==> src/rtl/otter_mem_arbiter.sv <==
// Arbitrates the OTTER unified memory between the fetch port and the MEM-stage data port.
// Data normally wins; a streak counter guarantees fetch progress under sustained data traffic.
module otter_mem_arbiter #(
  parameter int ADDR_W      = 32,
  parameter int DATA_W      = 32,
  parameter int MEM_LAT     = 2,
  parameter int MAX_DSTREAK = 4
) (
  input  logic                clk,
  input  logic                rst,
  input  logic                if_req,
  input  logic [ADDR_W-1:0]   if_addr,
  output logic                if_gnt,
  output logic                if_rvalid,
  output logic [DATA_W-1:0]   if_rdata,
  input  logic                d_req,
  input  logic                d_we,
  input  logic [DATA_W/8-1:0] d_be,
  input  logic [ADDR_W-1:0]   d_addr,
  input  logic [DATA_W-1:0]   d_wdata,
  output logic                d_gnt,
  output logic                d_rvalid,
  output logic [DATA_W-1:0]   d_rdata,
  output logic                mem_en,
  output logic                mem_we,
  output logic [DATA_W/8-1:0] mem_be,
  output logic [ADDR_W-1:0]   mem_addr,
  output logic [DATA_W-1:0]   mem_wdata,
  input  logic [DATA_W-1:0]   mem_rdata
);

  localparam int BE_W  = DATA_W / 8;
  localparam int LAT_W = $clog2(MEM_LAT) + 1;
  localparam int STK_W = $clog2(MAX_DSTREAK + 1);

  typedef enum logic {IDLE, BUSY} state_t;
  typedef enum logic {OWN_IF, OWN_D} owner_t;

  state_t           state;
  owner_t           owner;
  logic             is_write;
  logic [LAT_W-1:0] lat_cnt;
  logic [STK_W-1:0] streak;

  logic done;
  logic can_grant;
  logic sel_d;
  logic sel_if;

  // The completion cycle doubles as a grant slot, giving one transaction every MEM_LAT cycles.
  assign done      = (state == BUSY) && (lat_cnt == LAT_W'(MEM_LAT - 1));
  assign can_grant = !rst && ((state == IDLE) || done);
  assign sel_d     = can_grant && d_req && (!if_req || (streak != STK_W'(MAX_DSTREAK)));
  assign sel_if    = can_grant && if_req && !sel_d;

  assign if_gnt = sel_if;
  assign d_gnt  = sel_d;

  always_comb begin
    mem_en    = 1'b0;
    mem_we    = 1'b0;
    mem_be    = '0;
    mem_addr  = '0;
    mem_wdata = '0;
    if (sel_d) begin
      mem_en    = 1'b1;
      mem_we    = d_we;
      mem_be    = d_be;
      mem_addr  = d_addr;
      mem_wdata = d_wdata;
    end else if (sel_if) begin
      mem_en    = 1'b1;
      mem_be    = {BE_W{1'b1}};
      mem_addr  = if_addr;
    end
  end

  // Read data is forwarded straight from the memory in the completion cycle; writes ack with zero.
  assign if_rvalid = done && (owner == OWN_IF);
  assign d_rvalid  = done && (owner == OWN_D);
  assign if_rdata  = if_rvalid ? mem_rdata : '0;
  assign d_rdata   = (d_rvalid && !is_write) ? mem_rdata : '0;

  always_ff @(posedge clk or posedge rst) begin
    if (rst) begin
      state    <= IDLE;
      owner    <= OWN_IF;
      is_write <= 1'b0;
      lat_cnt  <= '0;
      streak   <= '0;
    end else begin
      if (sel_d || sel_if) begin
        state    <= BUSY;
        lat_cnt  <= '0;
        owner    <= sel_d ? OWN_D : OWN_IF;
        is_write <= sel_d && d_we;
      end else if (done) begin
        state   <= IDLE;
        lat_cnt <= '0;
      end else if (state == BUSY) begin
        lat_cnt <= lat_cnt + LAT_W'(1);
      end

      // Streak counts data wins that made a waiting fetch stand aside.
      if (sel_if) begin
        streak <= '0;
      end else if (sel_d) begin
        if (!if_req)
          streak <= '0;
        else if (streak != STK_W'(MAX_DSTREAK))
          streak <= streak + STK_W'(1);
      end
    end
  end

endmodule

==> config.mk <==
export PLATFORM = asap7
export DESIGN_NAME = otter_mem_arbiter
export DESIGN_NICKNAME = d
export VERILOG_FILES = /design/src/rtl/otter_mem_arbiter.sv
export SDC_FILE = /design/constraint.sdc
export NUM_CORES = 1
export LEC_CHECK = 0
export BUFFER_PORTS_ARGS = -buffer_cell BUFx4_ASAP7_75t_R
export CAP_MARGIN = 25
export CORE_MARGIN = 1
export CORE_UTILIZATION = 29
export CORNER = BC
export DETAILED_ROUTE_END_ITERATION = 7
export HOLD_SLACK_MARGIN = 5.0
export PLACE_DENSITY_LB_ADDON = 0.2
export SLEW_MARGIN = 10
export SYNTH_ARGS = -nofsm -noshare
export SYNTH_HDL_FRONTEND = slang
export SYNTH_SLANG_ARGS = --single-unit
==> constraint.sdc <==
# times in ps, capacitances in fF
create_clock -name clk -period 172 [get_ports clk]
set_input_delay 25.8 -clock clk [delete_from_list [all_inputs] [get_ports clk]]
set_output_delay 25.8 -clock clk [all_outputs]
set_load 2 [all_outputs]
==> summary.md, run 1 <==
| Metric | Value |
|---|---|
| Outcome | `finished with violations` |
| Failing checks | `setup timing` |
| Post-route setup slack | `-57.2 ps` |
| Total global routing overflow | `0` |
| Drt drc | `0` |
| Hpwl dp | `996 um` |
| First-pass GRT wire length | `1930 um` |
| Worst-path clk slew | `12 ps` |
| Internal power | `0.00115 W` |
| Worst Hold Class | `input port to async pin` |
| CP Capture Type | `output pin` |
| IO Count | `275` |
| DR vias/cell | `6.64` |
| Pins Over Slew Limit | `0` |
| Peak supply drop | `0.00981 V` |
| Synth Flop Type | `DFFASRHQNx1` |
| Top-count cell post-synth | `AND2x2` |
| Multi-input logic area | `20.7 um2` |
| Post-synth ARST share | `100%` |
| Number of distinct library cells after synthesis | `29` |
| Vias in the first global route | `3611` |
| Placed inst area | `55.5 um2` |
| Clk pwr share | `2.6%` |
| Slew HR | `76.3%` |
| DRT Wirelength | `1390 um` |
| Sw frac | `37.6%` |
| Most instantiated cells after synthesis | `AND2x2, AND3x1, AO33x2` |
| Register area | `3.03 um2` |
| Synthesized area | `23.3 um2` |
| Cts hold-fix bufs | `0` |
| Synth warnings | `1` |
| Clock latency on the worst-skew pair | `28 ps` |
| Fraction of layout cells with a size suffix above 1 | `86.3%` |
| Max FO, Critical Path | `39` |
| Syn Area/Cell | `0.111 um2` |
| Chip width | `11.0 um` |
| RSZ-0062 raised after global routing | `true` |
| Crit-path slowest cell | `DFFASRHQNx1` |
| Synth Instances | `210` |
| Post-synth top area share | `24.8%` |
| Crit path required time | `146 ps` |
| Clock skew | `1.63 ps` |
| Final Critical Period | `229 ps` |
| Port Buffers | `274` |
| Tcrit/Tclk final | `133%` |
| Pwr per Cell Area | `27800 mW/mm2` |
| Layout Area Growth over Synthesis | `184%` |
| Post-DRT Antenna Nets | `0` |
| Slew @ Worst Pin | `75.9 ps` |
| Crit path launch type | `register` |
| Finished Cell Area | `66.2 um2` |
| Seq pwr share | `7.0%` |
| # diodes | `0` |
| Detail-routed net length per standard cell | `2.39 um` |
| Switching power of the nets | `0.000692 W` |
| Initial DRC count | `111` |
| Slowest stage delay, CP | `48 ps` |
| Sink Count | `8` |
| Pin count of the biggest net entering global routing | `43` |
| Final hold vios | `0` |
| Core Area | `77.0 um2` |
| Static leakage | `58.5 nW` |
| Max Cap Viol | `0` |
| Area leader, netlist | `AND2x2` |
| Initial Util | `30.3%` |
| Clock buffers created by TritonCTS | `3` |
| Fillers | `301` |
| Yosys reg bits | `8` |
| CTS root buffer | `BUFx2` |
| Total track usage | `12.3%` |
| CTS tree | `done` |
| Row count | `32` |
| Nets | `656` |
| DR WL M3 | `635 um` |
| Fmax | `4360 MHz` |
| Chip Height | `11.0 um` |
| M4 routed WL | `221 um` |
| Longest Clk Path Bufs | `2` |
| Synth top area cells | `AND2x2, AO33x2, AND3x1` |
| Cell Chain, Critical Path | `INVx3 -> AO21x2 -> AND2x6 -> AO33x2 -> BUFx6f` |
| Initial DRT Pass Iterations | `4` |
| Total number of vias | `3855` |
| H-Tree Depth | `1` |
| Gate power share | `90.5%` |
| Worst Path Arrival | `203 ps` |
| Final setup fails | `144` |
| Total Power | `0.00184 W` |
| Die area | `120 um2` |
| Sequential share of the synthesized area | `13.0%` |
| M2 Wirelength | `414 um` |
| Critical Setup Path Class | `register to output pin` |
| Final GP Congestion | `0.604` |
-- cell type report --
cell class / count / share of cell area [%]
tie: 8 / 0.529
clock buffer: 3 / 0.330
tap: 64 / 2.82
timing repair buffer: 325 / 59.6
inverter: 11 / 0.837
multi-input combinational: 162 / 31.3
sequential: 8 / 4.58
-- layer usage --
layer  share of wire [%]  up-vias  global-route usage, %
M7                     0        -                      0
M6                     0        0                      0
M5                   8.5        0                   5.62
M4                    16      144                   9.15
M3                    46      413                   22.9
M2                    30     1892                   23.1
M1                     -     1406                      -
-- worst max-delay path, delay by kind of cell, from the launching register on --
kind / cells / cell delay, ps
compound gates: 2 / 66
flops: 1 / 48
simple gates: 1 / 24
buf+inv: 2 / 21
-- cell families after synthesis --
family	after synthesis	share of synthesized area, %
DFF	8	13.0
and+or+nand+nor	112	43.4
other	1	0.188
buffers and inverters	39	13.9
AOI/OAI and AO/OA	50	29.5
-- state kept, by name (all words and copies together), names as in the netlist --
name / cells
streak: 3
state: 1
owner: 1
is_write: 1
lat_cnt: 2
-- metrics by stage --
step | setup WS (ps) | utilization [%] | instances | hold slack [ps] | setup TNS [ps]
2_1_floorplan | -10.4 | - | 217 | 23.4 | -445
3_3_place_gp | -20.6 | 72.1 | 555 | 46.7 | -1732
3_5_place_dp | -22.0 | 72.1 | 555 | 46.7 | -1785
4_1_cts | -48.1 | 79.3 | 571 | 18.1 | -5973
5_1_grt | -54.3 | 86.0 | 581 | 17.5 | -6748
6_report | -57.2 | 86.0 | 581 | 17.8 | -6276
-- cells in the final DEF (no fill, tap or decap) --
| master | count |
|---|---|
| AND2x2 | 6 |
| AND2x4 | 60 |
| AND2x6 | 1 |
| AND3x1 | 35 |
| AND3x4 | 2 |
| AND4x1 | 2 |
| AND4x2 | 2 |
| AO21x1 | 2 |
| AO21x2 | 1 |
| AO221x1 | 2 |
| AO22x2 | 2 |
| AO32x1 | 3 |
| AO32x2 | 2 |
| AO33x2 | 32 |
| BUFx12f | 5 |
| BUFx2 | 3 |
| BUFx3 | 21 |
| BUFx4 | 143 |
| BUFx4f | 36 |
| BUFx6f | 120 |
| DFFASRHQNx1 | 8 |
| INVx1 | 7 |
| INVx2 | 3 |
| INVx3 | 1 |
| NAND2x1 | 1 |
| NAND2x2 | 2 |
| OA211x2 | 1 |
| OA21x2 | 2 |
| OA31x2 | 1 |
| OAI21x1 | 2 |
| OR3x1 | 1 |
| TIEHIx1 | 8 |
-- timing repair --
item	in CTS	in global routing
pin swaps	14	59
setup endpoints to repair	138	139
setup buffers	5	8
gates cloned	8	2
gates resized for setup	162	146
endpoints found under the hold margin	0	0
-- power groups by stage --
stage,clock network [W],registers [W],logic [W]
2_1_floorplan,0,0.000139,0.000699
3_3_place_gp,0,0.000128,0.00122
3_5_place_dp,0,0.000128,0.00123
4_1_cts,0.0000470,0.000127,0.00143
5_1_grt,0.0000506,0.000129,0.00171
6_report,0.0000472,0.000128,0.00167
-- worst paths after layout --
check | startpoint | end | slack, ps | cells past startpoint
max | lat_cnt[0] | mem_addr[12] | -57 | 5
min | rst | streak[2] | 18 | 3
max reg2reg | streak[1] | owner | -17 | 7
min reg2reg | owner | owner | 56 | 2
max in group asynchronous | rst | streak[1] | 137 | 3
min in group clk | d_we | is_write | 18 | 2
No activity file was read; power rests on OpenSTA's default activity.
==> inputs of run 2 (changes only) <==
Settings changed: CORE_UTILIZATION 29 to 30, CTS_BUF_LIST set to BUFx8_ASAP7_75t_R.
==> run 2 against run 1 <==
  * The flow still finishes with violations (setup timing)
  * Sequential share of layout area is 0.36 points higher
  * Global-route usage rose by 0.42 points
  * Flip-flop and latch count did not move
==> summary.md, run 2 (same netlist as run 1, synthesis figures left out) <==
| Metric | Value |
|---|---|
| Initial DRT Pass Iterations | `4 (unchanged)` |
| Biggest regs | `streak x3, lat_cnt x2` |
| Cts hold-fix bufs | `0 (unchanged)` |
| Final hold vios | `0 (unchanged)` |
| IO Count | `275 (unchanged)` |
| Setup slack, reg-to-reg | `14 ps (+32 ps)` |
| Fmax | `4440 MHz (+1.7%)` |
| Crit path required time | `146 ps (about the same)` |
| Final Critical Period | `225 ps (-3.85 ps)` |
| Final TNS setup | `-6783 ps (-507 ps)` |
| DR vias/cell | `6.54 (-1.4%)` |
| CTS root buffer | `BUFx8` |
| CTS tree | `done` |
| M2 Wirelength | `377 um (-8.9%)` |
| Sink Count | `8 (unchanged)` |
| Detail-routed net length per standard cell | `2.23 um (-6.8%)` |
| Post-route setup slack | `-53.3 ps (+3.85 ps)` |
| Fillers | `366 (+22%)` |
| Post-DRT Antenna Nets | `0 (unchanged)` |
| Longest Clk Path Bufs | `2 (unchanged)` |
| Pins Over Slew Limit | `0 (unchanged)` |
| Clk pwr share | `6.2% (+3.6 points)` |
| Critical Setup Path Class | `register to output pin` |
| Max FO, Critical Path | `7 (-82%)` |
| Initial Util | `30.9% (+0.56 points)` |
| Static leakage | `51.3 nW (-12%)` |
| Clock skew | `0.547 ps (-1.08 ps)` |
| Outcome | `finished with violations` |
| Port Buffers | `274 (unchanged)` |
| Core Area | `75.6 um2 (-1.8%)` |
| Total track usage | `12.8% (+0.42 points)` |
| Total number of vias | `3716 (-3.6%)` |
| Worst-path clk slew | `7 ps (-4 ps)` |
| Vias in the first global route | `3716 (+2.9%)` |
| Final GP Congestion | `0.591 (-2.3%)` |
| Number of flip-flops in the largest register | `3 (unchanged)` |
| Crit path launch type | `register` |
| Initial DRC count | `98 (-12%)` |
| DRT Wirelength | `1270 um (-8.8%)` |
| Pin count of the biggest net entering global routing | `43 (unchanged)` |
| RSZ-0062 raised after global routing | `true` |
| Slew @ Worst Pin | `69.1 ps (-6.78 ps)` |
| Max Cap Viol | `0 (unchanged)` |
| Nets | `643 (-2.0%)` |
| Tcrit/Tclk final | `131% (-2.2 points)` |
| Switching power of the nets | `0.000617 W (-11%)` |
| Row count | `32 (unchanged)` |
| Commonest non-fill, non-tap cell in the layout | `BUFx4` |
| Total global routing overflow | `0 (unchanged)` |
| Most frequent cells in the layout | `BUFx4, BUFx6f, AND3x1` |
| Die area | `117 um2 (-2.7%)` |
| Chip width | `10.8 um (-1.4%)` |
| Clock buffers created by TritonCTS | `3 (unchanged)` |
| Hpwl dp | `1000 um (+0.79%)` |
| Chip Height | `10.8 um (-1.4%)` |
| Worst Path Arrival | `200 ps (-4 ps)` |
| # diodes | `0 (unchanged)` |
| Slew HR | `78.4% (+2.1 points)` |
| Internal power | `0.00104 W (-9.6%)` |
| Pwr per Cell Area | `27000 mW/mm2 (-3.0%)` |
| Worst Hold Class | `input port to register` |
| Register area | `3.03 um2 (unchanged)` |
| WHS | `16.3 ps (-1.52 ps)` |
| Gate power share | `85.9% (-4.6 points)` |
| CP Capture Type | `output pin` |
| DR WL M3 | `531 um (-16%)` |
| Layout Area Growth over Synthesis | `163%` |
| Multi-input logic area | `19.2 um2 (-7.5%)` |
| First-pass GRT wire length | `1880 um (-2.5%)` |
| Fraction of layout cells with a size suffix above 1 | `85.5% (-0.75 points)` |
| Clock latency on the worst-skew pair | `31 ps (+3 ps)` |
| H-Tree Depth | `1 (unchanged)` |
| Failing checks | `setup timing` |
| Final setup fails | `138 (-4.2%)` |
| M4 routed WL | `240 um (+8.6%)` |
| Peak supply drop | `0.00737 V (-25%)` |
| Biggest register | `streak` |
| Sw frac | `37.2% (-0.33 points)` |
| Drt drc | `0 (unchanged)` |
| Seq pwr share | `7.9% (+0.9 points)` |
## run 2: cell types whose count changed in the layout (fill, tap and decap cells not counted), sizes merged
cell and change:
BUF -13
## run 2: worst max-delay path, cell delays in order (launching register included)
cell	delay (ps)
DFFASRHQNx1	49
INVx3	7
AO21x2	24
AND3x4	27
BUFx6f	17
AO33x2	28
BUFx6f	14
## run 2: what timing repair did
| item | 4_1_cts | 5_1_grt |
|---|---|---|
| resized for setup | 188 | 0 |
| setup endpoints to repair | 138 | 138 |
| pin swaps | 13 | 7 |
| cloned | 10 | 0 |
| setup buffers | 1 | 0 |
## run 2: layer usage
| layer | track usage [%] | vias to the layer above | part of all wire, % |
|---|---|---|---|
| M7 | 0 | - | 0 |
| M6 | 0 | 0 | 0 |
| M2 | 23.5 | 1813 | 30 |
| M3 | 24.5 | 394 | 42 |
| M5 | 5.41 | 0 | 9.3 |
| M1 | - | 1380 | - |
| M4 | 9.27 | 129 | 19 |
## run 2: through the flow
step	setup WS (ps)	total power, W	std cells	cell area (um2)	utilization [%]
floorplan	-10.4	0.000838	217	25.8	-
CTS	-53.1	0.00166	568	61.4	81.3
global route	-57.3	0.00170	568	61.4	81.3
detailed placement	-24.8	0.00135	554	55.4	73.3
finish	-53.3	0.00166	568	61.4	81.3
global placement	-22.1	0.00134	554	55.4	73.3
## run 2: worst paths after layout
kind | end | from | depth (start not counted)
min in group asynchronous | lat_cnt[0] | rst | 3
max in group asynchronous | state | rst | 3
max | mem_addr[23] | lat_cnt[0] | 6
min reg2reg | owner | owner | 2
max reg2reg | streak[1] | lat_cnt[0] | 6
min | is_write | d_we | 2
## run 2: cell type report
cell class / count / share of cell area [%]
Multi-Input combinational cell: 162 / 31.2
Clock buffer: 3 / 0.855
Inverter: 11 / 0.902
Sequential cell: 8 / 4.94
Timing Repair Buffer: 312 / 58.5
Tie cell: 8 / 0.570
Tap cell: 64 / 3.04
## run 2: power groups by stage
stage          clock, W  sequential [W]  combinational (W)
2_1_floorplan         0        0.000139           0.000699
3_3_place_gp          0        0.000131            0.00121
3_5_place_dp          0        0.000132            0.00122
4_1_cts        0.000104        0.000131            0.00142
5_1_grt        0.000105        0.000133            0.00147
6_report       0.000103        0.000131            0.00142
==> inputs of run 3 (changes only) <==
--- a/config.mk
+++ b/config.mk
@@ -9,7 +9,6 @@
 export CAP_MARGIN = 25
 export CORE_MARGIN = 1
-export CORE_UTILIZATION = 30
+export CORE_UTILIZATION = 29
 export CORNER = BC
-export CTS_BUF_LIST = BUFx8_ASAP7_75t_R
 export DETAILED_ROUTE_END_ITERATION = 7
 export HOLD_SLACK_MARGIN = 5.0
==> constraint.sdc (replaced) <==
# times in ps, capacitances in fF
create_clock -name clk -period 172 [get_ports clk]
set_input_delay 8.6 -clock clk [delete_from_list [all_inputs] [get_ports clk]]
set_output_delay 8.6 -clock clk [all_outputs]
set_load 2 [all_outputs]
==> run 3 against run 2 <==
  * The run still ends with setup timing unresolved
  * Final cell count grew 1.8%
  * Final area grew 3.9%
  * Die area grew 2.8%
  * Sequential share of layout area shrank 0.19 points
  * Clock-buffer cell count is the same
==> summary.md, run 3 (same netlist as run 1, synthesis figures left out) <==
| Metric | Value |
|---|---|
| Outcome | `finished with violations` |
| Failing checks | `setup timing` |
| Nets | `653 (+1.6%)` |
| Longest Clk Path Bufs | `2 (unchanged)` |
| Row count | `32 (unchanged)` |
| Post-route setup slack | `-30.1 ps (+23.2 ps)` |
| Final setup fails | `139 (+0.72%)` |
| Layout Area Growth over Synthesis | `174%` |
| Buf/Inv on CP | `2 (-1)` |
| FF-to-FF path depth | `6 (unchanged)` |
| Number of flip-flops in the largest register | `3 (unchanged)` |
| Port Buffers | `274 (unchanged)` |
| Clock latency on the worst-skew pair | `28 ps (-4 ps)` |
| # diodes | `0 (unchanged)` |
| Slew HR | `83.3% (+4.9 points)` |
| Clock buffers created by TritonCTS | `3 (unchanged)` |
| DR vias/cell | `6.96 (+6.4%)` |
| Total Power | `0.00177 W (+7.1%)` |
| Slew @ Worst Pin | `53.5 ps (-15.7 ps)` |
| Fraction of layout cells with a size suffix above 1 | `85.6% (+0.087 points)` |
| DRT Wirelength | `1470 um (+16%)` |
| First-pass GRT wire length | `1940 um (+3.4%)` |
| Most used cell, CP | `BUFx6f` |
| Worst-path clk slew | `11 ps (+4 ps)` |
| Total number of vias | `4022 (+8.2%)` |
| Core Area | `77.0 um2 (+1.9%)` |
| Biggest regs | `streak x3, lat_cnt x2` |
| Clock skew | `1.34 ps (+0.794 ps)` |
| WHS | `13.6 ps (-2.71 ps)` |
| Crit-path slowest cell | `DFFASRHQNx1` |
| Die area | `120 um2 (+2.8%)` |
| Biggest register | `streak` |
| Fmax | `4950 MHz (+11%)` |
| Most frequent cells in the layout | `BUFx4, BUFx6f, BUFx4f` |
| Fillers | `306 (-16%)` |
| Register area | `3.03 um2 (unchanged)` |
| Crit path launch type | `register` |
| Vias in the first global route | `3680 (-0.97%)` |
| Worst Hold Class | `input port to register` |
| Crit path required time | `163 ps (+17 ps)` |
| Final Critical Period | `202 ps (-23.2 ps)` |
| Pwr per Cell Area | `27800 mW/mm2 (+3.1%)` |
| Tcrit/Tclk final | `118% (-13 points)` |
| Total global routing overflow | `0 (unchanged)` |
| Chip Height | `11.0 um (+1.4%)` |
| Pin count of the biggest net entering global routing | `43 (unchanged)` |
| CTS root buffer | `BUFx2` |
| Drt drc | `0 (unchanged)` |
| Worst Path Arrival | `194 ps (-6 ps)` |
| Max Cap Viol | `0 (unchanged)` |
| M2 Wirelength | `469 um (+24%)` |
| Static leakage | `54.2 nW (+5.7%)` |
| Peak supply drop | `0.00848 V (+15%)` |
| Chip width | `11.0 um (+1.4%)` |
| Critical Setup Path Class | `register to output pin` |
| Total track usage | `12.4% (-0.37 points)` |
| CP Capture Type | `output pin` |
| H-Tree Depth | `1 (unchanged)` |
| CTS tree | `done` |
| Initial Util | `30.3% (-0.56 points)` |
| Slowest stage delay, CP | `50 ps (about the same)` |
| Detail-routed net length per standard cell | `2.54 um (+14%)` |
| Hpwl dp | `1010 um (+0.34%)` |
| Multi-input logic area | `20.7 um2 (+8.0%)` |
| Number of stages on the worst hold path | `3 (+1)` |
| Worst path top cell family by delay | `flip-flops` |
| M4 routed WL | `191 um (-20%)` |
| Highest metal used | `M5` |
| Cell Chain, Critical Path | `NAND2x2 -> OAI21x1 -> AND3x4 -> BUFx6f -> AO33x2 -> BUFx6f` |
| Max FO, Critical Path | `8 (+1)` |
| RSZ-0062 raised after global routing | `true` |
| Pins Over Slew Limit | `0 (unchanged)` |
| Critical path depth | `6 (unchanged)` |
| DR WL M3 | `666 um (+25%)` |
| Post-DRT Antenna Nets | `0 (unchanged)` |
| IO Count | `275 (unchanged)` |
| Final GP Congestion | `0.614 (+4.0%)` |
| Commonest non-fill, non-tap cell in the layout | `BUFx4` |
| Initial DRC count | `140 (+43%)` |
| Sink Count | `8 (unchanged)` |
| Initial DRT Pass Iterations | `4 (unchanged)` |
| Final hold vios | `0 (unchanged)` |
-- run 3: changes by cell type in the layout (fill, tap and decap cells not counted), sizes merged --
cell,previous run,this run
AND3,37,43
BUF,315,318
OA31,1,2
-- run 3: what timing repair did --
item | CTS | global route
pin swaps | 6 | 67
endpoints found under the setup margin | 137 | 138
hold buffers | 3 | 0
gates resized for setup | 175 | 96
hold endpoints to repair | 3 | 0
cloned | 10 | 9
setup buffers | 3 | 6
-- run 3: area by class of cell --
cell class                      instances  share of cell area [%]
Sequential cell                         8                    4.75
Multi-Input combinational cell        169                    32.5
Inverter                               11                   0.845
Tap cell                               64                    2.92
Clock buffer                            3                   0.343
Tie cell                                8                   0.548
Timing Repair Buffer                  315                    58.1
-- run 3: worst reg2reg max path: cells and delay by family, from the launching register on --
kind            cells  stage delay (ps)
simple gates        1               33
buf+inv             3               48
compound gates      2               30
flops               1               48
-- run 3: metrics by stage --
stage | instance area [um2] | util (%) | setup slack, ps | setup TNS, ps | instances
3_3_place_gp | 52.7 | 68.5 | -2.32 | -45.0 | 545
5_1_grt | 63.8 | 82.9 | -35.3 | -4261 | 578
6_report | 63.8 | 82.9 | -30.1 | -3575 | 578
3_5_place_dp | 52.7 | 68.5 | -3.49 | -130 | 545
4_1_cts | 58.3 | 75.7 | -29.7 | -3455 | 564
2_1_floorplan | 23.6 | - | 3.34 | 0 | 217
-- run 3: where the power goes --
group / internal [W] / total [W] / leakage (nW) / switching (W)
registers: 0.000103 / 0.000130 / 0.881 / 0.0000270
clock network: 0.0000233 / 0.0000465 / 0.130 / 0.0000232
logic: 0.000961 / 0.00160 / 53.1 / 0.000637
-- run 3: final timing paths --
path | from | to | slack (ps)
min reg2reg | state | lat_cnt[0] | 52
max | streak[1] | mem_addr[1] | -30
min in group asynchronous | rst | state | 15
max in group asynchronous | rst | lat_cnt[1] | 114
min | d_we | is_write | 14
max reg2reg | lat_cnt[0] | owner | -0.7
-- run 3: per-layer routing --
metal	vias up	track usage, %
M4	151	5.62
M2	2024	25.6
M5	0	7.54
M6	0	0
M7	-	0
M3	432	22.3
M1	1415	-
